### src/rtl/tinst_pkg.sv
// Shared tile-instruction types for the tile dispatch path.
// Type codes, field widths and the queued instruction entry.
package tinst_pkg;

   localparam int TINST_TYPE_WIDTH     = 2;
   localparam int ADDR_WIDTH           = 64;
   localparam int TMMA_PRECISION_WIDTH = 3;

   typedef enum logic [TINST_TYPE_WIDTH-1:0] {
      TMMA     = 2'd0,
      PRELOADA = 2'd1,
      PRELOADC = 2'd2,
      STOREC   = 2'd3
   } tinst_type_e;

   typedef struct packed {
      tinst_type_e                     typ;
      logic [ADDR_WIDTH-1:0]           addr0;
      logic [ADDR_WIDTH-1:0]           addr1;
      logic [TMMA_PRECISION_WIDTH-1:0] precision;
      logic                            acc;
   } tinst_t;

   // C-buffer instructions act as a full fence around the array
   function automatic logic is_fence(tinst_type_e t);
      return (t == PRELOADC) || (t == STOREC);
   endfunction

endpackage

### src/rtl/tinst_fifo.sv
// In-order instruction FIFO with combinational head read.
// Pointers wrap naturally because DEPTH is a power of two.
module tinst_fifo
   import tinst_pkg::*;
#(
   parameter int DEPTH = 4
) (
   input  logic                   clk,
   input  logic                   rst_n,
   input  logic                   push,
   input  logic                   pop,
   input  tinst_t                 din,
   output tinst_t                 head,
   output logic                   full,
   output logic                   empty,
   output logic [$clog2(DEPTH):0] count
);

   localparam int AW = $clog2(DEPTH);

   tinst_t         mem [DEPTH];
   logic [AW-1:0]  wptr;
   logic [AW-1:0]  rptr;

   assign head  = mem[rptr];
   assign full  = (count == (AW+1)'(DEPTH));
   assign empty = (count == '0);

   // storage, pointers and occupancy count
   always_ff @(posedge clk or negedge rst_n) begin
      if (!rst_n) begin
         wptr  <= '0;
         rptr  <= '0;
         count <= '0;
         for (int i = 0; i < DEPTH; i++) mem[i] <= '0;
      end else begin
         if (push && !full) begin
            mem[wptr] <= din;
            wptr      <= wptr + 1'b1;
         end
         if (pop && !empty) rptr <= rptr + 1'b1;
         unique case ({push && !full, pop && !empty})
            2'b10:   count <= count + 1'b1;
            2'b01:   count <= count - 1'b1;
            default: count <= count;
         endcase
      end
   end

endmodule

### src/rtl/tinst_dispatch.sv
// Tile-instruction scheduler: queues decoded instructions and issues
// them in order once A-buffer and fence hazards allow.
module tinst_dispatch
   import tinst_pkg::*;
#(
   parameter int DEPTH    = 4,
   parameter int MAX_OUTS = 2,
   parameter int A_SLOTS  = 2
) (
   input  logic                            clk,
   input  logic                            rst_n,
   input  logic                            dec_valid_i,
   output logic                            dec_ready_o,
   input  logic [TINST_TYPE_WIDTH-1:0]     dec_type_i,
   input  logic [ADDR_WIDTH-1:0]           dec_addr0_i,
   input  logic [ADDR_WIDTH-1:0]           dec_addr1_i,
   input  logic [TMMA_PRECISION_WIDTH-1:0] dec_precision_i,
   input  logic                            dec_acc_i,
   output logic                            iss_valid_o,
   input  logic                            iss_ready_i,
   output logic [TINST_TYPE_WIDTH-1:0]     iss_type_o,
   output logic [ADDR_WIDTH-1:0]           iss_addr0_o,
   output logic [ADDR_WIDTH-1:0]           iss_addr1_o,
   output logic [TMMA_PRECISION_WIDTH-1:0] iss_precision_o,
   output logic                            iss_acc_o,
   input  logic                            done_valid_i,
   input  logic [TINST_TYPE_WIDTH-1:0]     done_type_i,
   output logic                            busy_o,
   output logic                            stall_o,
   output logic                            err_o
);

   localparam int OW = $clog2(MAX_OUTS+1);
   localparam int CW = $clog2(DEPTH)+1;

   typedef enum logic [1:0] {
      IDLE  = 2'd0,
      CHECK = 2'd1,
      SEND  = 2'd2
   } state_e;

   state_e          state;
   state_e          state_nx;
   tinst_t          din;
   tinst_t          head;
   logic            full;
   logic            empty;
   logic [CW-1:0]   count;
   logic            push;
   logic            pop;
   logic            hz_ok;
   logic [OW-1:0]   outs_cnt;
   logic [OW-1:0]   outs_nx;
   logic [1:0]      a_loaded;
   logic [1:0]      a_pend;
   logic [1:0]      ald_nx;
   logic [1:0]      pend_nx;
   logic            fence_r;
   logic            err_r;
   logic            done_pa;
   logic            done_tm;
   logic            done_fn;
   logic            pa_ok;
   logic            tm_ok;
   logic            iss_pa;
   logic            iss_fn;
   logic            err_set;

   assign din = '{typ:       tinst_type_e'(dec_type_i),
                  addr0:     dec_addr0_i,
                  addr1:     dec_addr1_i,
                  precision: dec_precision_i,
                  acc:       dec_acc_i};

   assign push = dec_valid_i && dec_ready_o;
   assign pop  = iss_valid_o && iss_ready_i;

   tinst_fifo #(.DEPTH(DEPTH)) u_fifo (
      .clk   (clk),
      .rst_n (rst_n),
      .push  (push),
      .pop   (pop),
      .din   (din),
      .head  (head),
      .full  (full),
      .empty (empty),
      .count (count)
   );

   assign dec_ready_o     = !full;
   assign iss_valid_o     = (state == SEND);
   assign iss_type_o      = head.typ;
   assign iss_addr0_o     = head.addr0;
   assign iss_addr1_o     = head.addr1;
   assign iss_precision_o = head.precision;
   assign iss_acc_o       = head.acc;
   assign stall_o         = (state == CHECK) && !hz_ok;
   assign busy_o          = !empty || (outs_cnt != '0);
   assign err_o           = err_r;

   // hazard check for the head entry
   always_comb begin
      hz_ok = (outs_cnt < OW'(MAX_OUTS)) && !fence_r;
      unique case (head.typ)
         PRELOADA: if (({1'b0, a_loaded} + {1'b0, a_pend}) >= 3'(A_SLOTS)) hz_ok = 1'b0;
         TMMA:     if (a_loaded == '0) hz_ok = 1'b0;
         PRELOADC,
         STOREC:   if (outs_cnt != '0) hz_ok = 1'b0;
      endcase
   end

   // issue state register
   always_ff @(posedge clk or negedge rst_n) begin
      if (!rst_n) state <= IDLE;
      else        state <= state_nx;
   end

   // issue next-state: wait for an entry, clear hazards, hold until taken
   always_comb begin
      state_nx = state;
      unique case (state)
         IDLE:    if (count != '0) state_nx = CHECK;
         CHECK:   if (hz_ok) state_nx = SEND;
         SEND:    if (iss_ready_i)
                     state_nx = ((count > CW'(1)) || push) ? CHECK : IDLE;
         default: state_nx = IDLE;
      endcase
   end

   // completion decode and saturating counter updates
   always_comb begin
      done_pa = done_valid_i && (done_type_i == PRELOADA);
      done_tm = done_valid_i && (done_type_i == TMMA);
      done_fn = done_valid_i && is_fence(tinst_type_e'(done_type_i));
      iss_pa  = pop && (head.typ == PRELOADA);
      iss_fn  = pop && is_fence(head.typ);
      pa_ok   = done_pa && (a_pend != '0);
      tm_ok   = done_tm && (a_loaded != '0);
      outs_nx = outs_cnt;
      if (pop && !done_valid_i)
         outs_nx = outs_cnt + OW'(1);
      else if (!pop && done_valid_i && (outs_cnt != '0))
         outs_nx = outs_cnt - OW'(1);
      pend_nx = a_pend + 2'(iss_pa) - 2'(pa_ok);
      ald_nx  = a_loaded + 2'(pa_ok) - 2'(tm_ok);
      err_set = (done_valid_i && (outs_cnt == '0) && !pop)
              || (done_tm && (a_loaded == '0))
              || (done_pa && (a_pend == '0));
   end

   // hazard tracking state and sticky error
   always_ff @(posedge clk or negedge rst_n) begin
      if (!rst_n) begin
         outs_cnt <= '0;
         a_pend   <= '0;
         a_loaded <= '0;
         fence_r  <= 1'b0;
         err_r    <= 1'b0;
      end else begin
         outs_cnt <= outs_nx;
         a_pend   <= pend_nx;
         a_loaded <= ald_nx;
         if (iss_fn)       fence_r <= 1'b1;
         else if (done_fn) fence_r <= 1'b0;
         if (err_set) err_r <= 1'b1;
      end
   end

endmodule

### config.mk
export PLATFORM = ihp-sg13g2
export DESIGN_NAME = tinst_dispatch
export DESIGN_NICKNAME = d
export VERILOG_FILES = /design/src/rtl/tinst_pkg.sv /design/src/rtl/tinst_fifo.sv /design/src/rtl/tinst_dispatch.sv
export SDC_FILE = /design/constraint.sdc
export NUM_CORES = 1
export LEC_CHECK = 0
export ABC_AREA = 1
export BUFFER_PORTS_ARGS = -buffer_cell sg13g2_buf_4
export CAP_MARGIN = 15
export CORE_MARGIN = 22
export CORE_UTILIZATION = 64
export CTS_BUF_LIST = sg13g2_buf_2 sg13g2_buf_4 sg13g2_buf_8
export CTS_CLUSTER_SIZE = 5
export DETAILED_ROUTE_END_ITERATION = 7
export GPL_TIMING_DRIVEN = 1
export PLACE_DENSITY_LB_ADDON = 0.3
export SYNTH_ARGS = -nofsm -noshare
export SYNTH_HDL_FRONTEND = slang
export SYNTH_SLANG_ARGS = --single-unit
### constraint.sdc
create_clock -name clk -period 2.2 [get_ports clk]
set_clock_uncertainty 0.05 [all_clocks]
set_input_delay 0.22 -clock clk [delete_from_list [all_inputs] [get_ports clk]]
set_output_delay 0.22 -clock clk [all_outputs]
set_load 0.02 [all_outputs]
After elaboration in Yosys (flattened, before gate mapping):

Index checks and enable logic that the tools add are counted.

* add/sub/neg operators: 11
* $lt $le $gt $ge: 6
* eq/ne operators: 14
* mux-type cells: 20
* bitwise logic cells: 2
* reduce and logical (&&, ||, !) cells: 49

Operator list (count)
* bitwise mux 536 bit: 1
* two-way mux 134 bit: 3
* binary-select mux 134 bit (select 2 bit): 1
* demux 134 bit (select 2 bit): 1
* logical AND 1 bit: 21
* equality test 2 bit, second input constant: 6
* zero test 2 bit: 6
* nonzero test 2 bit: 6
* two-way mux 2 bit: 5
* equality test 2 x 1 -> 1 bit, second input constant: 4
* adder 2 x 1 -> 2 bit, second input constant: 3
* greater-or-equal comparator 3 bit, second input constant: 2
* zero test 1 bit: 6
* logical OR 1 bit: 6
* two-way mux 1 bit: 6
* inverter 2 -> 3 bit: 2
* case mux 2 bit (3 select lines): 1
* case mux 3 bit (2 select lines): 1
* adder 2 x 1 -> 2 bit: 2
* != test 2 bit, second input constant: 2
* subtractor 2 x 1 -> 2 bit: 2
* adder 2 x 2 -> 3 bit: 1
* adder 3 x 1 -> 3 bit, second input constant: 1
* equality test 3 bit, second input constant: 1
* 12 further kinds: 12

* register bits: 553
* bits of input ports: 141
* output and inout bits: 139
* word-level logic and storage cells: 131

Longest topological paths before layout:

Gate-level depths: netlist of run 1.

* depth in word-level cells: 9
* depth in mapped cells: 11

Hierarchy:

From an unflattened synthesis of run 1, not the netlist that was laid out.

* cells, all modules: 2767
* area total of the unflattened synthesis: 47532.2 sq um

Modules (own cells, without submodules)
* tinst_fifo: instances 1, cells each 2675, area each 46332.9 sq um
* tinst_dispatch: instances 1, cells each 92, area each 1199.3 sq um

Worst setup path after synthesis of run 1:

OpenSTA, ideal clock, no wires.

* path type: reg-to-output
* start: register u_fifo.rptr[0]
* end: output stall_o
* arrival: 0.901 ns
* slack: 1.029 ns
* cell stages (with the launch flop): 12
* buffers on the path: 2
* cells stage by stage: dfrbpq_1 -> buf_8 -> inv_4 -> buf_8 -> nand2_1 -> nor2b_1 -> nor2_2 -> nor2_1 -> nand2_1 -> nand3b_1 -> nand2_1 -> inv_1

* longest elaborated chain between the ends: 9
* elaborated cells between the ends (all ways): 12

Ends and longest elaborated chain
* start, declared: line tinst_fifo.sv:23 `logic [AW-1:0] rptr;`
* start signal, assigned: line tinst_fifo.sv:41 `if (pop && !empty) rptr <= rptr + 1'b1;`
* inverter 2 -> 3 bit (not written as such) (*): line tinst_fifo.sv:25 `assign head = mem[rptr];`
* binary-select mux 134 bit (select 2 bit) (*): line tinst_fifo.sv:25
* two-way mux 134 bit (not written as such) (*) (2 in a row): line tinst_fifo.sv:25
* named net iss_type_o[1]: line tinst_dispatch.sv:21 `output logic [TINST_TYPE_WIDTH-1:0] iss_type_o,`
* equality test 2 bit: line tinst_dispatch.sv:104 `unique case (head.typ)`
* OR reduction 2 bit: line tinst_dispatch.sv:104
* case mux 1 bit (3 select lines) (*): line tinst_dispatch.sv:104
* zero test 1 bit (*): line tinst_dispatch.sv:97 `assign stall_o = (state == CHECK) && !hz_ok;`
* logical AND 1 bit (*): line tinst_dispatch.sv:97
* end, declared: line tinst_dispatch.sv:29 `output logic stall_o,`

The timed path passes the listed nets; every way through them passes the cells marked *. The select of a mux whose other input is x is not followed.

Worst setup path in the final report of run 1:

* start: register u_fifo.rptr[1]
* end: output iss_addr1_o[18]

* longest elaborated chain between the ends: 4

Ends and longest elaborated chain
* inverter 2 -> 3 bit (not written as such): line tinst_fifo.sv:25
* binary-select mux 134 bit (select 2 bit): line tinst_fifo.sv:25
* two-way mux 134 bit (not written as such) (2 in a row): line tinst_fifo.sv:25
* end, declared: line tinst_dispatch.sv:23 `output logic [ADDR_WIDTH-1:0] iss_addr1_o,`

Every way passes these cells. The select of a mux whose other input is x is not followed.

==> results of run 1 <==
-- cells in the mapped netlist (all sizes together) --
| library cell | n | area share |
|---|---|---|
| o21ai | 543 | 0.10 |
| a22oi | 133 | 0.030 |
| nand3 | 19 | 0.0036 |
| a21oi | 268 | 0.051 |
| buf | 218 | 0.093 |
| xnor2 | 7 | 0.0021 |
| nor2 | 14 | 0.0025 |
| nor3 | 3 | 0.00087 |
| nor2b | 4 | 0.00076 |
| xor2 | 3 | 0.00091 |
| nand2b | 3 | 0.00057 |
| nand3b | 1 | 0.00027 |
| a221oi | 1 | 0.00030 |
| nand2 | 841 | 0.13 |
| inv | 155 | 0.018 |
| dfrbpq | 553 | 0.57 |
-- worst paths after layout --
| path | from | cells past startpoint | end |
|---|---|---|---|
| max | u_fifo.rptr[1]$_DFFE_PN0P_ | 8 | iss_addr1_o[18] |
| min | iss_ready_i | 4 | state[1]$_DFFE_PN0P_ |
| max reg2reg | u_fifo.count[1]$_DFFE_PN0P_ | 9 | u_fifo.mem[290]$_DFFE_PN0P_ |
| min reg2reg | u_fifo.mem[21]$_DFFE_PN0P_ | 2 | u_fifo.mem[21]$_DFFE_PN0P_ |
| max in group asynchronous | rst_n | 5 | u_fifo.mem[329]$_DFFE_PN0P_ |
| min in group asynchronous | rst_n | 2 | u_fifo.mem[420]$_DFFE_PN0P_ |
-- registers in the layout, indices dropped and copies added (netlist names) --
name / flops
u_fifo.wptr: 2
outs_cnt: 2
u_fifo.count: 3
a_loaded: 2
a_pend: 2
fence_r: 1
state: 2
u_fifo.rptr: 2
u_fifo.mem: 536
err_o: 1
-- logic make-up (layout without fill, tap and decap cells) --
group / count (synthesis) / count (layout) / synth area share
simple gates: 885 / 885 / 0.136
flops: 553 / 553 / 0.565
buf+inv: 373 / 1007 / 0.111
xor+xnor: 10 / 10 / 0.00303
compound gates: 945 / 945 / 0.184
-- per-layer routing --
layer	up-vias	track usage	routed length, µm
Metal2	10700	0.313	50100
Metal4	8	0.00105	4750
Metal3	803	0.186	41900
Metal1	11000	-	-
Metal5	-	0	48
-- what timing repair did --
action,4_1_cts,5_1_grt
hold buffers,1,1
endpoints found under the hold margin,1,1
setup endpoints to repair,0,27
resized for setup,0,3
-- final cells by class --
class	instances	area, µm²
inverter	155	858
multi-input combinational	1840	15500
fill	3241	20300
sequential	553	27100
timing repair buffer	722	7480
clock inverter	1	7.26
clock buffer	129	3040
-- worst register-to-register path, stage by stage (launching register included) --
cell	delay, ns
sg13g2_dfrbpq_1	0.24
sg13g2_nor2_2	0.07
sg13g2_nand2_2	0.05
sg13g2_nand2_2	0.15
sg13g2_inv_4	0.06
sg13g2_nand3_1	0.22
sg13g2_buf_1	0.22
sg13g2_buf_1	0.18
sg13g2_buf_1	0.18
sg13g2_o21ai_1	0.12
-- report_power, final --
group | internal [mW] | total (mW) | switching (mW)
Combinational | 5.19 | 13.2 | 7.97
Clock | 4.28 | 7.05 | 2.76
Sequential | 19.9 | 21.6 | 1.65
==> reports/metrics.csv, run 1 <==
metric,value,unit
outcome,finished with violations,
violations in the final reports,fanout limit,
post-synth net total,2907,
launching element type of the critical path,flop,
"slowest stage cell, crit path",sg13g2_dfrbpq_1,
antenna violations before repair,0,
"Largest stage delay, worst path",0.23,ns
post-detail-place hpwl,73900,µm
total negative setup slack,0,ns
"Worst Setup Slack, final",0.193,ns
Die X-Extent,318,µm
most frequent standard cell in the layout excluding fill and tap cells,sg13g2_nand2_1,
power density over the cells,774,mW/mm²
worst-path maximum fanout,8,
clock slew at reported path FFs,0.03,ns
count of input and output buffers,279,
Ys Warns,1,
Initial DRT Pass Iterations,5,
maximum number of pins on one net before global-route repair,17,
fin. max-slew vios,0,
portion of the clock cycle consumed by the worst path in the final layout,0.912,
total clock sinks,553,
count of max-cap constraint violations,0,
tap cells,0,
number of DRC markers after the initial detailed-route iteration,1462,
RSZ-0062 raised after global routing,false,
routed len/inst,28.5,µm
fmax,0.498,GHz
Syn Std Cell Area,0.0479,mm²
number of vias in the routed layout,22400,
overall power after layout,41.8,mW
final worst hold slack,0.0436,ns
floorplan core area,0.0743,mm²
overall routing resource usage,0.122,
die boundary height,318,µm
slew at the pin closest to its max-slew limit,0.258,ns
vias in the first global route,21900,
clock latency of the later-clocked register in the worst-skew pair,0.36,ns
Final Core Density,0.726,
"Setup Fix Bufs, Post-CTS",0,
post-layout min period,2.01,ns
Relative slew margins,0.897,
count of unresolved DRC violations after routing,0,
crit-path cells,buf_8 > buf_1 > buf_2 > buf_2 > buf_1 > a21oi_1 > a22oi_1 > buf_4,
share of post-route cells with drive strength above 1,0.137,
number of buffers created by CTS,128,
clock tree buffer depth,3,
share of synthesized area occupied by flip-flops and latches,0.565,
number of nets still failing antenna checks after routing,0,
final wirelength,96800,µm
number of cell rows,72,
full die area,0.101,mm²
#FFs+latches synth,553,
final instance area,0.0540,mm²
post-layout net count,3541,
Final Setup Violations,0,
first-pass GRT wire length,151000,µm
number of diodes,0,
Starting Density,0.645,
category of the most critical setup path,reg -> out,
peak ir drop on the vdd network,27000,µV
TritonCTS clock tree,built,
via count normalized by instance count,6.60,
endpoint required time on the critical path,1.93,ns
Final Hold Violating Endpoints,0,
maximum level of the CTS H-tree,4,
top-level I/O count,280,
total leakage power,1670,nW
crit path capture type,output port,
Finished Layout Cells,3400,
gate family responsible for the most delay along the worst path,buffers and inverters,
synthesized area per cell,17.3,µm²
final weighted congestion in routability-driven placement,0.541,
path category of the worst min-delay check,in -> reg,
total instance count after detailed placement,3268,
count of mapped cells out of synthesis,2766,
Overflow after GRT,0,
register-to-register setup slack,0.52,ns
"Cell Area, Placed",0.0509,mm²
synth-to-layout area growth,12.7,%
crit path DAT,1.74,ns
buffer cell driving the clock tree root,sg13g2_buf_8,
worst slack at placement,0.469,ns
buffers plus inverters on the worst setup path,6,
number of max-fanout violations in the final report,1,
number of distinct standard cells referenced by the synthesized netlist,25,
"commonest cells after routing, fill and taps aside","sg13g2_nand2_1 (834), sg13g2_dfrbpq_1 (553), sg13g2_o21ai_1 (543)",
Note: power is estimated with default switching activity, not from simulation.
==> run 2, diff against run 1 <==
--- a/config.mk
+++ b/config.mk
@@ -8,8 +8,10 @@
 export ABC_AREA = 1
 export BUFFER_PORTS_ARGS = -buffer_cell sg13g2_buf_4
 export CAP_MARGIN = 15
+export CELL_PAD_IN_SITES_DETAIL_PLACEMENT = 1
+export CELL_PAD_IN_SITES_GLOBAL_PLACEMENT = 2
 export CORE_MARGIN = 22
-export CORE_UTILIZATION = 64
+export CORE_UTILIZATION = 44
 export CTS_BUF_LIST = sg13g2_buf_2 sg13g2_buf_4 sg13g2_buf_8
 export CTS_CLUSTER_SIZE = 5
 export DETAILED_ROUTE_END_ITERATION = 7
==> reports/metrics.csv, run 2 (same netlist as run 1, synthesis figures left out) <==
metric,value,unit,change
final worst hold slack,0.0402,ns,-0.00343 ns
Die X-Extent,374,µm,+18%
number of max-fanout violations in the final report,1,,unchanged
most frequent standard cell in the layout excluding fill and tap cells,sg13g2_nand2_1,,
endpoint required time on the critical path,1.93,ns,about the same
register-to-register setup slack,0.52,ns,about the same
most frequent cell on the critical path,sg13g2_buf_1,,
TritonCTS clock tree,built,,
"Worst Setup Slack, final",0.197,ns,+0.00432 ns
Starting Density,0.442,,-0.203
crit-path cells,buf_2 > buf_1 > buf_1 > a21oi_1 > a22oi_1 > buf_4,,
"Cell Area, Placed",0.0509,mm²,about the same
number of flip-flops under the largest register name,536,,unchanged
"Setup Fix Bufs, Post-CTS",0,,unchanged
first-pass GRT wire length,168000,µm,+11%
Biggest register,u_fifo.mem,,
post-layout net count,3656,,+3.2%
count of input and output buffers,279,,unchanged
Hold Startpoint,dec_addr1_i[38],,
Reg2Reg Capture Point,u_fifo.mem[103]$_DFFE_PN0P_,,
number of DRC markers after the initial detailed-route iteration,920,,-37%
number of nets still failing antenna checks after routing,0,,unchanged
total clock sinks,553,,unchanged
Final Setup Violations,0,,unchanged
Relative slew margins,0.884,,-0.0128
total leakage power,3360,nW,+100%
"Largest stage delay, worst path",0.28,ns,+0.05 ns
crit path DAT,1.73,ns,about the same
buffer cell driving the clock tree root,sg13g2_buf_8,,
overall routing resource usage,0.101,,-0.0207
power density over the cells,756,mW/mm²,-2.3%
vias in the first global route,23900,,+9.2%
RSZ-0062 raised after global routing,true,,
Finished Layout Cells,3515,,+3.4%
count of max-cap constraint violations,0,,unchanged
number of cell rows,87,,+21%
total instance count after detailed placement,3270,,+0.061%
tap cells,0,,unchanged
endpoint of the worst hold-timing path,u_fifo.mem[42]$_DFFE_PN0P_,,
launching element type of the critical path,flop,,
die boundary height,374,µm,+18%
Final Core Density,0.515,,-0.211
share of post-route cells with drive strength above 1,0.140,,+0.00233
category of the most critical setup path,reg -> out,,
"slowest stage cell, crit path",sg13g2_dfrbpq_1,,
crit path capture type,output port,,
"commonest cells after routing, fill and taps aside","sg13g2_nand2_1 (834), sg13g2_dfrbpq_1 (553), sg13g2_o21ai_1 (543)",,
clock latency of the later-clocked register in the worst-skew pair,0.39,ns,+0.03 ns
fmax,0.499,GHz,+0.22%
number of buffers created by CTS,128,,unchanged
top-level I/O count,280,,unchanged
count of unresolved DRC violations after routing,0,,unchanged
violations in the final reports,fanout limit,,
number of vias in the routed layout,22100,,-1.6%
slew at the pin closest to its max-slew limit,0.290,ns,+0.0320 ns
maximum level of the CTS H-tree,4,,unchanged
hold-critical path depth,3,,-1
filler cell count in the final layout,7095,,+120%
full die area,0.140,mm²,+39%
worst reg2reg path depth,10,,+1
Overflow after GRT,0,,unchanged
final instance area,0.0558,mm²,+3.4%
synth-to-layout area growth,16.5,%,
number of diodes,0,,unchanged
final wirelength,109000,µm,+13%
antenna violations before repair,0,,unchanged
post-layout min period,2.00,ns,-0.00432 ns
Initial DRT Pass Iterations,4,,-1
portion of the clock cycle consumed by the worst path in the final layout,0.911,,-0.00196
worst-path maximum fanout,8,,unchanged
outcome,finished with violations,,
clock slew at reported path FFs,0.03,ns,about the same
worst slack at placement,0.485,ns,+0.0157 ns
floorplan core area,0.108,mm²,+46%
Final Hold Violating Endpoints,0,,unchanged
via count normalized by instance count,6.28,,-4.8%
post-detail-place hpwl,83400,µm,+13%
maximum number of pins on one net before global-route repair,17,,unchanged
launching point of the worst reg2reg path,u_fifo.count[1]$_DFFE_PN0P_,,
routed len/inst,31.1,µm,+9.4%
final weighted congestion in routability-driven placement,0.525,,-2.8%
leading registers by flop count,"u_fifo.mem x536, u_fifo.count x3",,
fin. max-slew vios,0,,unchanged
path category of the worst min-delay check,in -> reg,,
clock tree buffer depth,3,,unchanged
peak ir drop on the vdd network,15700,µV,-42%
-- run 2: cell type report --
type	count	area (µm²)	share of cell area
sequential	553	27100	0.485
clock inverter	1	7.26	0.000130
inverter	155	858	0.0154
multi-input combinational	1840	15500	0.278
clock buffer	129	3040	0.0545
timing repair buffer	837	9330	0.167
-- run 2: how the worst max path moves through the flow --
stage                          startpoint              end  cells after the start  slack [ns]
2_1_floorplan  u_fifo.rptr[0]$_DFFE_PN0P_          stall_o                     11        1.03
3_3_place_gp   u_fifo.rptr[1]$_DFFE_PN0P_   iss_addr1_o[1]                      7        0.53
3_5_place_dp   u_fifo.rptr[1]$_DFFE_PN0P_   iss_addr1_o[1]                      7        0.48
4_1_cts        u_fifo.rptr[1]$_DFFE_PN0P_   iss_addr1_o[1]                      7        0.03
5_1_grt        u_fifo.rptr[1]$_DFFE_PN0P_  iss_addr1_o[20]                      7      -0.003
6_report       u_fifo.rptr[0]$_DFFE_PN0P_  iss_addr0_o[57]                      6        0.20
-- run 2: power breakdown --
group	switching, mW	internal [mW]
clock network	2.85	4.28
logic	8.22	5.31
registers	1.62	19.9
-- run 2: critical path, delay by kind of cell (launching register included) --
kind	cells	cell delay, ns
flip-flops	1	0.28
buffers and inverters	4	0.76
AO/OA/AOI/OAI	2	0.30
-- run 2: routing by layer --
layer	global-route usage	vias to the layer above	wire length (µm)
Metal2	0.240	10600	57500
Metal5	0	-	0
Metal3	0.170	242	50500
Metal4	0.000183	0	1440
Metal1	-	11200	-
-- run 2: timing repair --
item                                    4_1_cts  5_1_grt
hold buffers                                104       11
gates resized for setup                       0       20
endpoints found under the setup margin        0       62
hold endpoints to repair                    327       16
-- run 2: through the flow --
| stage | power (mW) | setup TNS (ns) |
|---|---|---|
| 3_3_place_gp | 34.5 | 0 |
| 3_5_place_dp | 35.1 | 0 |
| 4_1_cts | 42.4 | 0 |
| 6_report | 42.2 | 0 |
| 2_1_floorplan | 30.0 | 0 |
| 5_1_grt | 44.5 | -0.00365 |
==> run 3, diff against run 2 <==
==> constraint.sdc (replaced) <==
create_clock -name clk -period 2.2 [get_ports clk]
set_clock_uncertainty 0.05 [all_clocks]
set_input_delay 0.55 -clock clk [delete_from_list [all_inputs] [get_ports clk]]
set_output_delay 0.55 -clock clk [all_outputs]
set_load 0.02 [all_outputs]
==> reports/metrics.csv, run 3 (same netlist as run 1, synthesis figures left out) <==
metric,value,unit,change
clock slew at reported path FFs,0.03,ns,about the same
gate family responsible for the most delay along the worst path,buffers and inverters,,
crit path capture type,output port,,
path category of the worst min-delay check,reg -> reg,,
tap cells,0,,unchanged
antenna violations before repair,0,,unchanged
Starting Density,0.442,,unchanged
first-pass GRT wire length,165000,µm,-1.9%
category of the most critical setup path,reg -> out,,
most frequent standard cell in the layout excluding fill and tap cells,sg13g2_nand2_1,,
Die X-Extent,374,µm,unchanged
"commonest cells after routing, fill and taps aside","sg13g2_nand2_1 (833), sg13g2_dfrbpq_1 (551), sg13g2_o21ai_1 (543)",,
number of cell rows,87,,unchanged
via count normalized by instance count,6.31,,+0.47%
TritonCTS clock tree,built,,
number of flip-flops under the largest register name,536,,unchanged
full die area,0.140,mm²,unchanged
Finished Layout Cells,3429,,-2.4%
top-level I/O count,280,,unchanged
Post-CTS Hold Buffers,0,,-100%
number of buffers created by CTS,128,,unchanged
post-layout net count,3570,,-2.4%
total leakage power,3400,nW,+1.4%
clock latency of the later-clocked register in the worst-skew pair,0.39,ns,about the same
maximum number of pins on one net before global-route repair,17,,unchanged
total instance count after detailed placement,3297,,+0.83%
vias in the first global route,23500,,-1.8%
fmax,0.488,GHz,-2.2%
worst-path maximum fanout,8,,unchanged
launching element type of the critical path,flop,,
Routed Metal2 length,56900,µm,-1.0%
post-layout min period,2.05,ns,+0.0444 ns
number of nets still failing antenna checks after routing,0,,unchanged
Final Setup Violations,0,,unchanged
outcome,finished with violations,,
Routed Metal4 length,1420,µm,-1.1%
final weighted congestion in routability-driven placement,0.518,,-1.4%
clock tree buffer depth,3,,unchanged
floorplan core area,0.108,mm²,unchanged
portion of the clock cycle consumed by the worst path in the final layout,0.931,,+0.0202
Biggest register,u_fifo.mem,,
peak ir drop on the vdd network,16800,µV,+7.1%
Overflow after GRT,0,,unchanged
fin. max-slew vios,0,,unchanged
buffers plus inverters on the worst setup path,5,,+1
slew at the pin closest to its max-slew limit,0.255,ns,-0.0352 ns
number of diodes,0,,unchanged
"Largest stage delay, worst path",0.22,ns,-0.06 ns
final worst hold slack,0.235,ns,+0.195 ns
count of max-cap constraint violations,0,,unchanged
RSZ-0062 raised after global routing,true,,
Final Hold Violating Endpoints,0,,unchanged
crit path DAT,1.45,ns,-0.28 ns
violations in the final reports,fanout limit,,
Initial DRT Pass Iterations,4,,unchanged
"slowest stage cell, crit path",sg13g2_dfrbpq_2,,
post-detail-place hpwl,83000,µm,-0.48%
Metal3 WL,48400,µm,-4.1%
endpoint required time on the critical path,1.60,ns,-0.33 ns
number of max-fanout violations in the final report,1,,unchanged
overall routing resource usage,0.0988,,-0.00218
crit-path cells,buf_8 > buf_2 > buf_4 > buf_2 > a21oi_1 > a22oi_1 > buf_4,,
number of DRC markers after the initial detailed-route iteration,897,,-2.5%
buffer cell driving the clock tree root,sg13g2_buf_8,,
final wirelength,107000,µm,-2.4%
maximum level of the CTS H-tree,4,,unchanged
power density over the cells,777,mW/mm²,+2.9%
share of post-route cells with drive strength above 1,0.159,,+0.0193
routed len/inst,31.1,µm,about the same
total clock sinks,553,,unchanged
Final Core Density,0.504,,-0.0111
count of input and output buffers,279,,unchanged
leading registers by flop count,"u_fifo.mem x536, u_fifo.count x3",,
Relative slew margins,0.898,,+0.0141
number of vias in the routed layout,21600,,-2.0%
die boundary height,374,µm,unchanged
synth-to-layout area growth,14.0,%,
count of unresolved DRC violations after routing,0,,unchanged
## run 3: final cells by class
class	instances	area, µm²
sequential	553	27100
fill	7218	53800
clock buffer	129	3040
multi-input combinational	1840	15500
inverter	155	862
clock inverter	1	7.26
timing repair buffer	751	8110
## run 3: stage by stage
step	power (mW)	worst slack, ns	cell area (µm²)	TNS, ns
3_3_place_gp	34.7	0.329	51200	0
2_1_floorplan	30.0	0.699	47900	0
6_report	42.5	0.153	54600	0
5_1_grt	44.8	-0.000586	54600	-0.000586
4_1_cts	42.5	-0.00583	54400	-0.00583
3_5_place_dp	35.2	0.275	51200	0
## run 3: metal layers
| layer | vias up | part of all wire | track usage |
|---|---|---|---|
| Metal3 | 237 | 0.45 | 0.163 |
| Metal5 | - | 0.00015 | 0 |
| Metal2 | 10300 | 0.53 | 0.239 |
| Metal4 | 5 | 0.013 | 0.000122 |
| Metal1 | 11100 | - | - |
## run 3: path summary, 6_finish.rpt
kind	slack, ns	endpoint	cells past startpoint	start
max	0.15	iss_addr1_o[53]	7	u_fifo.rptr[0]$_DFFE_PN0P_
min	0.24	u_fifo.mem[219]$_DFFE_PN0P_	2	u_fifo.mem[219]$_DFFE_PN0P_
max reg2reg	0.66	u_fifo.mem[71]$_DFFE_PN0P_	10	u_fifo.count[1]$_DFFE_PN0P_
min reg2reg	0.24	u_fifo.mem[219]$_DFFE_PN0P_	2	u_fifo.mem[219]$_DFFE_PN0P_
max in group asynchronous	1.01	u_fifo.mem[101]$_DFFE_PN0P_	4	rst_n
min in group asynchronous	0.51	u_fifo.mem[38]$_DFFE_PN0P_	2	rst_n
## run 3: worst min-delay path, delay by kind of cell (launching register included)
kind	cells	cell delay, ns
flops	1	0.17
simple gates	1	0.04
compound gates	1	0.04
## run 3: power breakdown
group          switching [mW]  internal (mW)  total (mW)
Sequential               1.57           19.9        21.5
Clock                    2.83           4.28        7.12
Combinational            8.25           5.61        13.9
Total                    12.7           29.8        42.5
## run 3: repair_timing
item	4_1_cts	5_1_grt
gates cloned	0	0
setup buffers	0	2
gates resized for setup	49	62
endpoints found under the setup margin	95	111
pin swaps	1	12
